[src/rtl/mem_port_arbiter_pkg.sv]
// Shared types and constants for the unified-memory port arbiter.
package mem_port_arbiter_pkg;

  localparam int ADDR_W = 32;
  localparam int DATA_W = 32;

  // Width of the wait and streak counters; both parameters top out at 15.
  localparam int CNT_W = 4;

  // Access sequencer states.
  typedef enum logic [1:0] {
    ST_IDLE  = 2'd0,
    ST_ISSUE = 2'd1,
    ST_WAIT  = 2'd2,
    ST_RESP  = 2'd3
  } state_e;

  // Requester identifiers.
  typedef enum logic {
    GNT_IF = 1'b0,
    GNT_DM = 1'b1
  } gnt_e;

endpackage

[src/rtl/mem_port_arbiter_if.sv]
// Bundle of the IF, DM and memory-macro signals around the arbiter.
// slave: the arbiter's view; master: the pipeline/memory side.
interface mem_port_arbiter_if
  import mem_port_arbiter_pkg::*;
#(
  parameter int ADDR_WIDTH = ADDR_W,
  parameter int DATA_WIDTH = DATA_W
);

  // Instruction-fetch requester (read-only)
  logic                  if_req_87;
  logic [ADDR_WIDTH-1:0] if_addr_87;
  logic [DATA_WIDTH-1:0] if_rdata_87;
  logic                  if_ack_87;

  // Data-memory requester (read/write)
  logic                  dm_req_87;
  logic                  dm_we_87;
  logic [ADDR_WIDTH-1:0] dm_addr_87;
  logic [DATA_WIDTH-1:0] dm_wdata_87;
  logic [DATA_WIDTH-1:0] dm_rdata_87;
  logic                  dm_ack_87;

  // Memory macro
  logic                  mem_en_87;
  logic                  mem_we_87;
  logic [ADDR_WIDTH-1:0] mem_addr_87;
  logic [DATA_WIDTH-1:0] mem_wdata_87;
  logic [DATA_WIDTH-1:0] mem_rdata_87;

  // Hazard-unit status
  logic                  busy_87;

  modport slave (
    input  if_req_87, if_addr_87,
    output if_rdata_87, if_ack_87,
    input  dm_req_87, dm_we_87, dm_addr_87, dm_wdata_87,
    output dm_rdata_87, dm_ack_87,
    output mem_en_87, mem_we_87, mem_addr_87, mem_wdata_87,
    input  mem_rdata_87,
    output busy_87
  );

  modport master (
    output if_req_87, if_addr_87,
    input  if_rdata_87, if_ack_87,
    output dm_req_87, dm_we_87, dm_addr_87, dm_wdata_87,
    input  dm_rdata_87, dm_ack_87,
    input  mem_en_87, mem_we_87, mem_addr_87, mem_wdata_87,
    output mem_rdata_87,
    input  busy_87
  );

endinterface

[src/rtl/mem_port_arbiter_arb_pick.sv]
// Grant selection between IF and DM: DM wins ties unless IF has been passed
// over STARVE_LIMIT times in a row, in which case IF is forced through.
module arb_pick
  import mem_port_arbiter_pkg::*;
#(
  parameter int STARVE_LIMIT = 4
) (
  input  logic clk_87,
  input  logic rst_87,
  input  logic if_req,
  input  logic dm_req,
  input  logic take,     // sequencer is idle and accepts a request this cycle
  output gnt_e grant
);

  localparam logic [CNT_W-1:0] LIMIT = CNT_W'(STARVE_LIMIT);

  logic [CNT_W-1:0] r_streak;
  logic             w_starved;

  assign w_starved = (r_streak == LIMIT);

  // Pick the requester; IF is the default when DM is silent or IF is starved.
  always_comb begin
    // NOTE: assign a default before any conditional so no path leaves the
    // output unassigned -- otherwise synthesis infers a latch.
    grant = GNT_IF;
    if (dm_req && !(if_req && w_starved)) grant = GNT_DM;
  end

  // Count consecutive DM grants taken while IF is kept waiting.
  always_ff @(posedge clk_87 or posedge rst_87) begin
    if (rst_87) begin
      r_streak <= '0;
    end else if (!if_req) begin
      r_streak <= '0;
    end else if (take) begin
      if (grant == GNT_IF)  r_streak <= '0;
      else if (!w_starved)  r_streak <= r_streak + 1'b1;
    end
  end

endmodule

[src/rtl/mem_port_arbiter.sv]
// Serialises IF and DM accesses onto one fixed-latency single-ported memory:
// IDLE -> ISSUE (one strobe) -> WAIT (MEM_LAT cycles) -> RESP (one ack).
module mem_port_arbiter
  import mem_port_arbiter_pkg::*;
#(
  parameter int ADDR_WIDTH   = ADDR_W,
  parameter int DATA_WIDTH   = DATA_W,
  parameter int MEM_LAT      = 2,
  parameter int STARVE_LIMIT = 4
) (
  input  logic               clk_87,
  input  logic               rst_87,
  mem_port_arbiter_if.slave  bus
);

  state_e                r_state;
  state_e                w_next;
  gnt_e                  r_gnt;
  gnt_e                  w_grant;
  logic                  r_we;
  logic [ADDR_WIDTH-1:0] r_addr;
  logic [DATA_WIDTH-1:0] r_wdata;
  logic [DATA_WIDTH-1:0] r_if_rdata;
  logic [DATA_WIDTH-1:0] r_dm_rdata;
  logic [CNT_W-1:0]      r_cnt;

  logic w_any_req;
  logic w_take;
  logic w_mem_en;
  logic w_mem_we;
  logic w_if_ack;
  logic w_dm_ack;
  logic w_busy;

  assign w_any_req = bus.if_req_87 | bus.dm_req_87;
  assign w_take    = (r_state == ST_IDLE) & w_any_req;

  arb_pick #(
    .STARVE_LIMIT (STARVE_LIMIT)
  ) u_arb_pick (
    .clk_87 (clk_87),
    .rst_87 (rst_87),
    .if_req (bus.if_req_87),
    .dm_req (bus.dm_req_87),
    .take   (w_take),
    .grant  (w_grant)
  );

  // State register.
  always_ff @(posedge clk_87 or posedge rst_87) begin
    // NOTE: clocked state uses non-blocking (<=) so every flop samples the
    // pre-edge values; blocking here would create order-dependent races.
    if (rst_87) r_state <= ST_IDLE;
    else        r_state <= w_next;
  end

  // Next-state logic; requests are only looked at in IDLE.
  always_comb begin
    w_next = r_state;
    unique case (r_state)
      ST_IDLE:  if (w_any_req)     w_next = ST_ISSUE;
      ST_ISSUE:                    w_next = ST_WAIT;
      ST_WAIT:  if (r_cnt == '0)   w_next = ST_RESP;
      ST_RESP:                     w_next = ST_IDLE;
      default:                     w_next = ST_IDLE;
    endcase
  end

  // Control outputs decoded from the current state only.
  always_comb begin
    w_mem_en = (r_state == ST_ISSUE);
    w_mem_we = (r_state == ST_ISSUE) & r_we;
    w_if_ack = (r_state == ST_RESP) & (r_gnt == GNT_IF);
    w_dm_ack = (r_state == ST_RESP) & (r_gnt == GNT_DM);
    w_busy   = (r_state != ST_IDLE);
  end

  // Latch the granted request, run the latency counter, capture read data.
  always_ff @(posedge clk_87 or posedge rst_87) begin
    if (rst_87) begin
      r_gnt      <= GNT_IF;
      r_we       <= 1'b0;
      r_addr     <= '0;
      r_wdata    <= '0;
      r_if_rdata <= '0;
      r_dm_rdata <= '0;
      r_cnt      <= '0;
    end else begin
      unique case (r_state)
        ST_IDLE: begin
          if (w_any_req) begin
            r_gnt <= w_grant;
            if (w_grant == GNT_DM) begin
              r_addr  <= bus.dm_addr_87;
              r_we    <= bus.dm_we_87;
              r_wdata <= bus.dm_wdata_87;
            end else begin
              r_addr  <= bus.if_addr_87;
              r_we    <= 1'b0;
              r_wdata <= '0;
            end
          end
        end
        ST_ISSUE: r_cnt <= CNT_W'(MEM_LAT - 1);
        ST_WAIT: begin
          if (r_cnt == '0) begin
            // Writes leave the requester's read-data register untouched.
            if (!r_we) begin
              if (r_gnt == GNT_DM) r_dm_rdata <= bus.mem_rdata_87;
              else                 r_if_rdata <= bus.mem_rdata_87;
            end
          end else begin
            r_cnt <= r_cnt - 1'b1;
          end
        end
        default: ;
      endcase
    end
  end

  assign bus.mem_en_87    = w_mem_en;
  assign bus.mem_we_87    = w_mem_we;
  assign bus.mem_addr_87  = r_addr;
  assign bus.mem_wdata_87 = r_wdata;
  assign bus.if_ack_87    = w_if_ack;
  assign bus.dm_ack_87    = w_dm_ack;
  assign bus.if_rdata_87  = r_if_rdata;
  assign bus.dm_rdata_87  = r_dm_rdata;
  assign bus.busy_87      = w_busy;

endmodule

[src/flat_wrapper.sv]
// flat-port wrapper written by rule: the top's interface ports become plain ports
module mem_port_arbiter_flat import mem_port_arbiter_pkg::*;
#(
  parameter int ADDR_WIDTH   = ADDR_W,
  parameter int DATA_WIDTH   = DATA_W,
  parameter int MEM_LAT      = 2,
  parameter int STARVE_LIMIT = 4
)
  (clk_87, rst_87, bus_if_req_87, bus_if_addr_87, bus_if_rdata_87, bus_if_ack_87, bus_dm_req_87, bus_dm_we_87, bus_dm_addr_87, bus_dm_wdata_87, bus_dm_rdata_87, bus_dm_ack_87, bus_mem_en_87, bus_mem_we_87, bus_mem_addr_87, bus_mem_wdata_87, bus_mem_rdata_87, bus_busy_87);
  mem_port_arbiter_if #(.ADDR_WIDTH(ADDR_WIDTH), .DATA_WIDTH(DATA_WIDTH)) bus_i ();
  input  logic clk_87;
  input  logic rst_87;
  input wire logic [$bits(bus_i.if_req_87)-1:0] bus_if_req_87;
  input wire logic [$bits(bus_i.if_addr_87)-1:0] bus_if_addr_87;
  output wire logic [$bits(bus_i.if_rdata_87)-1:0] bus_if_rdata_87;
  output wire logic [$bits(bus_i.if_ack_87)-1:0] bus_if_ack_87;
  input wire logic [$bits(bus_i.dm_req_87)-1:0] bus_dm_req_87;
  input wire logic [$bits(bus_i.dm_we_87)-1:0] bus_dm_we_87;
  input wire logic [$bits(bus_i.dm_addr_87)-1:0] bus_dm_addr_87;
  input wire logic [$bits(bus_i.dm_wdata_87)-1:0] bus_dm_wdata_87;
  output wire logic [$bits(bus_i.dm_rdata_87)-1:0] bus_dm_rdata_87;
  output wire logic [$bits(bus_i.dm_ack_87)-1:0] bus_dm_ack_87;
  output wire logic [$bits(bus_i.mem_en_87)-1:0] bus_mem_en_87;
  output wire logic [$bits(bus_i.mem_we_87)-1:0] bus_mem_we_87;
  output wire logic [$bits(bus_i.mem_addr_87)-1:0] bus_mem_addr_87;
  output wire logic [$bits(bus_i.mem_wdata_87)-1:0] bus_mem_wdata_87;
  input wire logic [$bits(bus_i.mem_rdata_87)-1:0] bus_mem_rdata_87;
  output wire logic [$bits(bus_i.busy_87)-1:0] bus_busy_87;
  assign bus_i.if_req_87 = bus_if_req_87;
  assign bus_i.if_addr_87 = bus_if_addr_87;
  assign bus_if_rdata_87 = bus_i.if_rdata_87;
  assign bus_if_ack_87 = bus_i.if_ack_87;
  assign bus_i.dm_req_87 = bus_dm_req_87;
  assign bus_i.dm_we_87 = bus_dm_we_87;
  assign bus_i.dm_addr_87 = bus_dm_addr_87;
  assign bus_i.dm_wdata_87 = bus_dm_wdata_87;
  assign bus_dm_rdata_87 = bus_i.dm_rdata_87;
  assign bus_dm_ack_87 = bus_i.dm_ack_87;
  assign bus_mem_en_87 = bus_i.mem_en_87;
  assign bus_mem_we_87 = bus_i.mem_we_87;
  assign bus_mem_addr_87 = bus_i.mem_addr_87;
  assign bus_mem_wdata_87 = bus_i.mem_wdata_87;
  assign bus_i.mem_rdata_87 = bus_mem_rdata_87;
  assign bus_busy_87 = bus_i.busy_87;
  mem_port_arbiter #(.ADDR_WIDTH(ADDR_WIDTH), .DATA_WIDTH(DATA_WIDTH), .MEM_LAT(MEM_LAT), .STARVE_LIMIT(STARVE_LIMIT)) u_core (.clk_87(clk_87), .rst_87(rst_87), .bus(bus_i));
endmodule
[config.mk]
export PLATFORM = asap7
export DESIGN_NAME = mem_port_arbiter_flat
export DESIGN_NICKNAME = d
export VERILOG_FILES = /design/src/rtl/mem_port_arbiter_pkg.sv /design/src/rtl/mem_port_arbiter_if.sv /design/src/rtl/mem_port_arbiter_arb_pick.sv /design/src/rtl/mem_port_arbiter.sv /design/src/flat_wrapper.sv
export SDC_FILE = /design/constraint.sdc
export NUM_CORES = 1
export LEC_CHECK = 0
export BUFFER_PORTS_ARGS = -buffer_cell BUFx4_ASAP7_75t_R
export CAP_MARGIN = 0
export CORE_ASPECT_RATIO = 1.4
export CORE_MARGIN = 1.2
export CORE_UTILIZATION = 30
export CORNER = TC
export DETAILED_ROUTE_END_ITERATION = 8
export GPL_TIMING_DRIVEN = 0
export PLACE_DENSITY_LB_ADDON = 0.12
export SETUP_SLACK_MARGIN = 10.0
export SKIP_LAST_GASP = 1
export SLEW_MARGIN = 20
export SYNTH_ARGS = -nofsm -noshare
export SYNTH_HDL_FRONTEND = slang
export SYNTH_SLANG_ARGS = --single-unit
export TNS_END_PERCENT = 100
[constraint.sdc]
# times in ps, capacitances in fF
create_clock -name clk_87 -period 510 [get_ports clk_87]
set_input_delay 76.5 -clock clk_87 [delete_from_list [all_inputs] [get_ports clk_87]]
set_output_delay 76.5 -clock clk_87 [all_outputs]
set_load 5 [all_outputs]
==> summary.txt, run 1 <==
Place
  • HPWL Detailed: 2.00 mm
  • GP Congestion: 0.540
  • Post-DP Area: 135 um^2
  • Input/output buffers: 265

Die
  • Io pins: 266
  • Die Y: 23.6 um
  • Die Footprint: 415 um^2
  • Effective utilization at floorplan: 0.304
  • Die X: 17.6 um
  • Num rows: 78
  • Core area: 317 um^2

Synthesis
  • Simple-gate share of the synthesized area: 0.114
  • XOR/XNOR Fraction of Synth Area: 0.00332
  • Adder-cell share of the synthesized area: 0.00136
  • Largest family of logic cells by synthesized area: compound AO/OA/AOI/OAI gates
  • Flops & latches, synth: 140
  • Unique cell type count in the Yosys netlist: 31
  • Synth Instances: 626
  • Syn Std Cell Area: 96.5 um^2
  • Register area share after synthesis: 0.550
  • Ys Warns: 1
  • Syn Area/Cell: 0.154 um^2
  • Compound-gate portion of the synthesized area: 0.217

Timing
  • Relative slew slack: 0.710
  • # setup viols final: 0
  • Slew Limit Fails: 0
  • Setup Skew: 4.65 ps
  • Minimum clock period: 352 ps
  • Tcrit/Tclk final: 0.689
  • RSZ-0062 raised after global routing: false
  • Final Hold Vio Count: 0
  • Worst Tran Pin Value: 92.7 ps
  • Max Fclk: 2840 MHz
  • Hold slack: 8.90 ps

Global route
  • GR Util All Layers: 0.0762
  • Vias in the first global route: 7004
  • Largest net degree at the start of global routing: 44
  • Overflow after GRT: 0
  • First-pass GRT wire length: 3.93 mm

Cells and area
  • Filler instances: 1697
  • N_diodes: 0
  • Share of layout cells above drive strength 1: 0.395
  • Nets: 1185
  • Final Cell Area: 141 um^2
  • Syn-to-layout area delta: 45.7%

Hold path
  • HP Class: primary input to async pin

Worst setup path
  • Slowest CP cell: DFFASRHQNx1
  • Worst R2R Setup Slack: 212 ps
  • Cells along the critical path: BUFx2 -> OR3x1 -> INVx1 -> BUFx4
  • Buf/Inv on CP: 3
  • Setup CP Type: flip-flop to output pin
  • Max Fanout on Critical Path: 10
  • Critical Path Max Stage Delay: 74 ps
  • Critical Path End Type: output pin
  • Worst endpoint data arrival time: 275 ps
  • Largest delay share family, worst path: buffers and inverters
  • Req. time, crit path: 434 ps
  • Crit start category: flip-flop

Detailed routing
  • Routed wire length: 2.56 mm
  • Detailed Routing Iterations Pass 1: 4
  • Max Used Layer: M5
  • Avg WL per Cell: 2.09 um
  • Total number of vias: 7264
  • DR DRC count: 0
  • Avg Vias per Cell: 5.95
  • Routed wl M4: 335 um
  • M3 Wirelength: 1.16 mm
  • Wl on M2: 885 um
  • Iter 0 DRT Violations: 82
  • Routed Antenna Nets: 0

Power
  • Int Power: 1.25 mW
  • Leak: 105 nW
  • Fraction of power consumed by sequential logic: 0.309
  • Sw Share: 0.399
  • Logic pwr share: 0.536
  • Clk pwr share: 0.155
  • NetSw: 0.832 mW
  • PD cells: 14800 nW/um^2
  • VDD IR max: 4.11 mV

Clock network
  • CTS Hold Bufs: 0
  • CTS Buf Count: 17
  • CTS max path bufs: 2
  • TritonCTS clock tree: done
  • Post-cts sizing count: 0
  • Post-CTS setup buffer count: 0
  • Clk root buf: BUFx4
  • CTS clk-pin slew, worst paths: 15 ps
  • CTS Sinks: 140
  • Clk Latency, worst-skew pair: 85 ps
  • H-Tree Depth: 4

Outcome
  • Status: complete, no violations

Flow run
  • MaxCap Viol Count: 0
[cell type report]
type	count	area, um^2	share of cell area
Clock buffer	25	4.62	0.0328
Tie cell	140	6.12	0.0435
Inverter	143	6.33	0.0450
Buffer	40	4.71	0.0335
Tap cell	156	4.55	0.0323
Timing Repair Buffer	268	28.2	0.201
Sequential cell	140	53.1	0.377
Multi-Input combinational cell	302	32.4	0.230
Clock inverter	7	0.627	0.00446
[flip-flops by register name, summed over array words and instances, names as in the netlist]
signal / cells
u_core.bus.dm_rdata_87: 32
u_core.bus.if_rdata_87: 32
u_core.bus.mem_addr_87: 32
u_core.bus.mem_wdata_87: 32
u_core.r_cnt: 4
u_core.u_arb_pick.r_streak: 4
u_core.r_state: 2
u_core.r_gnt: 1
u_core.r_we: 1
[routing by layer]
| metal | vias up | GRT usage |
|---|---|---|
| M1 | 2730 | - |
| M2 | 3941 | 0.151 |
| M3 | 450 | 0.141 |
| M4 | 143 | 0.0500 |
| M5 | 0 | 0.0369 |
| M6 | 0 | 0 |
| M7 | - | 0 |
[power by group through the flow]
stage                     Clock, mW  Combinational (mW)  Sequential (mW)
after CTS                     0.329                1.13            0.647
after global routing          0.340                1.17            0.655
after floorplan                   0               0.768            0.644
after global placement            0                1.13            0.656
after detailed placement          0                1.13            0.653
final                         0.323                1.12            0.645
[per-stage QoR]
| stage | utilization | power [mW] | std cells | setup WS (ps) | setup TNS (ps) |
|---|---|---|---|---|---|
| after floorplan | - | 1.41 | 765 | 55.1 | 0 |
| after global placement | 0.423 | 1.78 | 1186 | -106 | -13528 |
| after detailed placement | 0.427 | 1.78 | 1189 | 196 | 0 |
| after CTS | 0.443 | 2.11 | 1221 | 153 | 0 |
| after global routing | 0.443 | 2.17 | 1221 | 145 | 0 |
| final | 0.443 | 2.09 | 1221 | 158 | 0 |
[cell usage after synthesis, drive strengths merged]
cell,n,area (um^2)
AOI211,2,0.350
AOI22,32,4.67
DFFASRHQN,140,53.1
AND4,3,0.306
AOI21,32,3.73
OA21,65,6.63
OR2,2,0.175
TIEHI,1,0.0437
AO21,5,0.437
AND2,3,0.321
XOR2,2,0.321
INV,143,6.28
AO31,1,0.233
OA211,3,0.350
NAND2,100,8.75
MAJ,1,0.131
BUF,40,4.71
AO32,36,4.20
OR5,2,0.233
OR3,4,0.350
AO22,1,0.131
NAND3,2,0.452
OA31,1,0.219
AND3,5,0.437
[final timing paths]
path | startpoint | endpoint | cells past startpoint
worst max-delay path | u_core.r_state[1]$_DFFE_PP0P_ | bus_dm_ack_87 | 4
worst min-delay path | rst_87 | u_core.bus.mem_wdata_87[5]$_DFFE_PP0P_ | 2
worst max register to register | u_core.u_arb_pick.r_streak[0]$_DFFE_PP0P_ | u_core.bus.mem_addr_87[15]$_DFFE_PP0P_ | 6
worst min register to register | u_core.bus.mem_addr_87[16]$_DFFE_PP0P_ | u_core.bus.mem_addr_87[16]$_DFFE_PP0P_ | 1
max in group asynchronous | rst_87 | u_core.bus.if_rdata_87[2]$_DFFE_PP0P_ | 4
min in group clk_87 | bus_dm_wdata_87[28] | u_core.bus.mem_wdata_87[28]$_DFFE_PP0P_ | 2
[placed cells by master (no fill, tap or decap), types with 5 or more instances in the layout]
cell type / count
INVx1: 141
AO21x1: 5
BUFx4f: 6
BUFx12f: 6
NAND2x1: 100
BUFx10: 18
AOI21x1: 32
DFFASRHQNx1: 140
OA21x2: 65
BUFx3: 7
TIEHIx1: 140
AND3x1: 5
AO32x1: 36
BUFx4: 266
BUFx2: 19
AOI22x1: 32
[worst register-to-register path, stage by stage, from the launching register on]
cell         delay (ps)
DFFASRHQNx1          80
NAND3x1              31
OA31x2               40
BUFx2                36
BUFx2                48
AOI21x1              24
AOI22x1              17
[logic make-up (layout without fill, tap and decap cells)]
group,after synthesis,after routing
AO/OA/AOI/OAI,178,178
XOR/XNOR,2,2
adder cells (fa/ha/maj),1,1
buffers and inverters,183,483
flip-flops,140,140
other,1,140
AND/OR/NAND/NOR,121,121
Power figures use the tool's default switching activity.
==> inputs of run 2 (changes only) <==
==> constraint.sdc (replaced) <==
# times in ps, capacitances in fF
create_clock -name clk_87 -period 360 [get_ports clk_87]
set_input_delay 54 -clock clk_87 [delete_from_list [all_inputs] [get_ports clk_87]]
set_output_delay 54 -clock clk_87 [all_outputs]
set_load 5 [all_outputs]
==> summary.txt, run 2 (synthesis results as in run 1) <==
Cells and area
  • Finished Core Util: 0.472
  • Nets: 1315
  • Commonest non-fill, non-tap cell in the layout: BUFx4
  • Filler instances: 1678
  • Syn-to-layout area delta: 55.3%
  • Most frequent cells in the layout: BUFx4, BUFx2, INVx1
  • Share of layout cells above drive strength 1: 0.461
  • N_diodes: 0

Clock network
  • CTS clk-pin slew, worst paths: 16 ps
  • CTS Buf Count: 17
  • Clk Latency, worst-skew pair: 86 ps
  • CTS max path bufs: 2
  • CTS Sinks: 140
  • H-Tree Depth: 4
  • Clk root buf: BUFx4
  • TritonCTS clock tree: done
  • Post-cts sizing count: 0

Power
  • PD cells: 20300 nW/um^2
  • VDD IR max: 6.08 mV
  • Pwr Total: 3.05 mW
  • Leak: 113 nW

Timing
  • Minimum clock period: 328 ps
  • # setup viols final: 0
  • Final Hold Vio Count: 0
  • RSZ-0062 raised after global routing: false
  • Tcrit/Tclk final: 0.910
  • Worst Tran Pin Value: 96.1 ps
  • Setup TNS Final: 0 ps
  • Slew Limit Fails: 0
  • Max Fclk: 3050 MHz
  • Setup Skew: 5.66 ps
  • Relative slew slack: 0.700

Place
  • HPWL Detailed: 1.97 mm
  • Input/output buffers: 265
  • GP Congestion: 0.530

Die
  • Effective utilization at floorplan: 0.304
  • Num rows: 78
  • Core area: 317 um^2
  • Io pins: 266
  • Die Y: 23.6 um
  • Die Footprint: 415 um^2
  • Die X: 17.6 um

Detailed routing
  • Avg Vias per Cell: 5.74
  • DR DRC count: 0
  • Avg WL per Cell: 1.93 um
  • Routed Antenna Nets: 0
  • Detailed Routing Iterations Pass 1: 3
  • Routed wire length: 2.61 mm
  • Total number of vias: 7751
  • Iter 0 DRT Violations: 76

Global route
  • Vias in the first global route: 7765
  • Overflow after GRT: 0
  • First-pass GRT wire length: 4.08 mm
  • Largest net degree at the start of global routing: 54
  • GR Util All Layers: 0.0780

Worst setup path
  • Max Fanout on Critical Path: 10
  • Critical Path End Type: output pin
  • Req. time, crit path: 306 ps
  • Worst endpoint data arrival time: 274 ps
  • Setup CP Type: flip-flop to output pin
  • Crit start category: flip-flop

Flow run
  • MaxCap Viol Count: 0

Outcome
  • Status: complete, no violations

Hold path
  • HP Class: primary input to async pin
[run 2: worst paths after layout]
| path | startpoint | endpoint | slack (ps) | depth (start not counted) |
|---|---|---|---|---|
| setup / recovery | u_core.r_state[1]$_DFFE_PP0P_ | bus_dm_ack_87 | 32 | 4 |
| hold reg to reg | u_core.bus.mem_wdata_87[8]$_DFFE_PP0P_ | u_core.bus.mem_wdata_87[8]$_DFFE_PP0P_ | 67 | 2 |
| min in group clk_87 | bus_dm_wdata_87[3] | u_core.bus.mem_wdata_87[3]$_DFFE_PP0P_ | 15 | 3 |
| setup reg to reg | u_core.u_arb_pick.r_streak[0]$_DFFE_PP0P_ | u_core.bus.mem_addr_87[14]$_DFFE_PP0P_ | 44 | 7 |
| hold / removal | rst_87 | u_core.bus.mem_wdata_87[3]$_DFFE_PP0P_ | 10 | 3 |
| max in group asynchronous | rst_87 | u_core.bus.if_rdata_87[0]$_DFFE_PP0P_ | 248 | 4 |
[run 2: timing repair]
action / in CTS / in global routing
setup buffers: 0 / 0
endpoints found under the hold margin: 166 / 1
hold buffers: 130 / 1
setup endpoints to repair: 0 / 0
[run 2: metrics by stage]
step           std cells  hold WS (ps)  setup WS, ps  cell area (um^2)
2_1_floorplan        765          55.2          95.5               103
3_3_place_gp        1186          56.9          21.5               134
3_5_place_dp        1188          57.3          63.2               135
4_1_cts             1350       0.00224          26.0               150
5_1_grt             1351          4.30          16.1               150
6_report            1351          9.58          32.5               150
[run 2: worst max-delay path: stages (launching register included)]
cell         delay [ps]
DFFASRHQNx1          74
BUFx2                42
OR3x1                33
INVx1                 9
BUFx4                29
[run 2: cell type report]
class / instances / area [um^2] / area share
Tap cell: 156 / 4.55 / 0.0303
Clock inverter: 8 / 0.642 / 0.00428
Sequential cell: 140 / 53.1 / 0.354
Tie cell: 140 / 6.12 / 0.0408
Inverter: 143 / 6.34 / 0.0423
Timing Repair Buffer: 398 / 37.5 / 0.250
Multi-Input combinational cell: 302 / 32.4 / 0.216
Buffer: 40 / 4.71 / 0.0314
Clock buffer: 24 / 4.58 / 0.0305
[run 2: power breakdown]
group / leakage [nW] / switching [mW] / internal [mW] / total (mW)
combinational: 80.9 / 0.871 / 0.801 / 1.67
sequential: 25.0 / 0.141 / 0.774 / 0.916
clock: 7.45 / 0.190 / 0.268 / 0.458
total: 113 / 1.20 / 1.84 / 3.05
[run 2: routing by layer]
metal | wire length (um) | GRT usage
M4 | 260 | 0.0400
M7 | 0 | 0
M3 | 1250 | 0.152
M5 | 141 | 0.0305
M6 | 0 | 0
M2 | 961 | 0.162
==> inputs of run 3 (changes only) <==
--- a/config.mk
+++ b/config.mk
@@ -8,7 +8,7 @@
 export BUFFER_PORTS_ARGS = -buffer_cell BUFx4_ASAP7_75t_R
 export CAP_MARGIN = 0
 export CORE_ASPECT_RATIO = 1.4
-export CORE_MARGIN = 1.2
+export CORE_MARGIN = 0.75
 export CORE_UTILIZATION = 30
 export CORNER = TC
 export DETAILED_ROUTE_END_ITERATION = 8
==> summary.txt, run 3 (synthesis results as in run 1) <==
Clock network
  • H-Tree Depth: 4
  • Post-CTS setup buffer count: 0
  • CTS Sinks: 140
  • CTS max path bufs: 2
  • Clk root buf: BUFx4
  • TritonCTS clock tree: done
  • CTS Buf Count: 17
  • CTS clk-pin slew, worst paths: 15 ps
  • Clk Latency, worst-skew pair: 85 ps

Timing
  • Final Hold Vio Count: 0
  • # setup viols final: 0
  • Slew Limit Fails: 0
  • RSZ-0062 raised after global routing: false
  • Tcrit/Tclk final: 0.907
  • Minimum clock period: 327 ps
  • Setup TNS Final: 0 ps
  • Worst Tran Pin Value: 104 ps
  • Setup Skew: 5.01 ps
  • Max Fclk: 3060 MHz
  • Hold slack: 9.17 ps
  • Final WS setup: 33.4 ps
  • Relative slew slack: 0.675

Worst setup path
  • Crit start category: flip-flop
  • Req. time, crit path: 306 ps
  • Worst endpoint data arrival time: 273 ps
  • Setup CP Type: flip-flop to output pin
  • Max Fanout on Critical Path: 10
  • Critical Path End Type: output pin

Cells and area
  • Share of layout cells above drive strength 1: 0.460
  • Finished Core Util: 0.470
  • Nets: 1315
  • Filler instances: 1685
  • Commonest non-fill, non-tap cell in the layout: BUFx4
  • Final Cell Area: 150 um^2
  • Most frequent cells in the layout: BUFx4, BUFx2, INVx1
  • Final non-filler cell total: 1349
  • Syn-to-layout area delta: 55.1%
  • N_diodes: 0

Die
  • Io pins: 266
  • Num rows: 78
  • Die X: 16.7 um
  • Core area: 318 um^2
  • Die Y: 22.7 um
  • Effective utilization at floorplan: 0.303
  • Die Footprint: 379 um^2

Detailed routing
  • Avg Vias per Cell: 5.76
  • DR DRC count: 0
  • Total number of vias: 7766
  • Iter 0 DRT Violations: 132
  • Routed wl M4: 224 um
  • M3 Wirelength: 1.27 mm
  • Routed Antenna Nets: 0
  • Avg WL per Cell: 1.84 um
  • Detailed Routing Iterations Pass 1: 4
  • Wl on M2: 876 um
  • Routed wire length: 2.48 mm

Place
  • Placed Instances: 1188
  • HPWL Detailed: 1.84 mm
  • Post-DP Area: 135 um^2
  • Placement Setup Slack: 60.5 ps
  • GP Congestion: 0.546
  • Input/output buffers: 265

Global route
  • Overflow after GRT: 0
  • First-pass GRT wire length: 3.92 mm
  • Vias in the first global route: 7744
  • GR Util All Layers: 0.0813
  • Largest net degree at the start of global routing: 57

Power
  • Leak: 113 nW
  • Pwr Total: 3.03 mW
  • VDD IR max: 5.96 mV
  • PD cells: 20200 nW/um^2

Flow run
  • MaxCap Viol Count: 0

Hold path
  • HP Class: primary input to async pin

Outcome
  • Status: complete, no violations
==> run 3: changes by cell type in the layout (fill, tap and decap cells not counted), sizes merged <==
cell  before  now
BUF      462  460
==> run 3: power breakdown <==
part	switching [mW]	total [mW]	internal, mW
sequential	0.140	0.914	0.774
combinational	0.867	1.67	0.799
clock	0.189	0.445	0.255
==> run 3: final cells by class <==
class	instances	area, um^2	share of cell area
plain buffers	40	4.71	0.0315
clock buffers	22	4.30	0.0287
clock inverters	8	0.700	0.00468
inverters	143	6.34	0.0424
multi-input cells	302	32.4	0.217
flip-flops and latches	140	53.1	0.355
well taps	156	4.55	0.0304
tie cells	140	6.12	0.0409
repair buffers	398	37.5	0.250
==> run 3: path summary, 6_finish.rpt <==
check	cells after the start	to	slack (ps)	startpoint
setup / recovery	4	bus_dm_ack_87	33	u_core.r_state[1]$_DFFE_PP0P_
hold / removal	3	u_core.bus.mem_wdata_87[5]$_DFFE_PP0P_	9	rst_87
setup reg to reg	7	u_core.bus.mem_addr_87[11]$_DFFE_PP0P_	41	u_core.u_arb_pick.r_streak[0]$_DFFE_PP0P_
hold reg to reg	1	u_core.bus.mem_addr_87[27]$_DFFE_PP0P_	58	u_core.bus.mem_addr_87[27]$_DFFE_PP0P_
max in group asynchronous	4	u_core.bus.mem_addr_87[24]$_DFFE_PP0P_	243	rst_87
min in group clk_87	3	u_core.bus.mem_wdata_87[27]$_DFFE_PP0P_	15	bus_dm_wdata_87[27]
==> run 3: worst max-delay path: stages, from the launching register on <==
cell and delay (ps):
DFFASRHQNx1 74, BUFx2 43, OR3x1 33, INVx1 9, BUFx4 28
==> run 3: repair_timing <==
action,4_1_cts,5_1_grt
setup endpoints to repair,0,0
resized for setup,0,0
hold endpoints to repair,174,2
hold buffers,129,2
==> run 3: per-layer routing <==
metal,track usage,share of wire
M2,0.158,0.35
M3,0.174,0.51
M4,0.0403,0.090
M5,0.0251,0.044
M6,0,0
M7,0,0
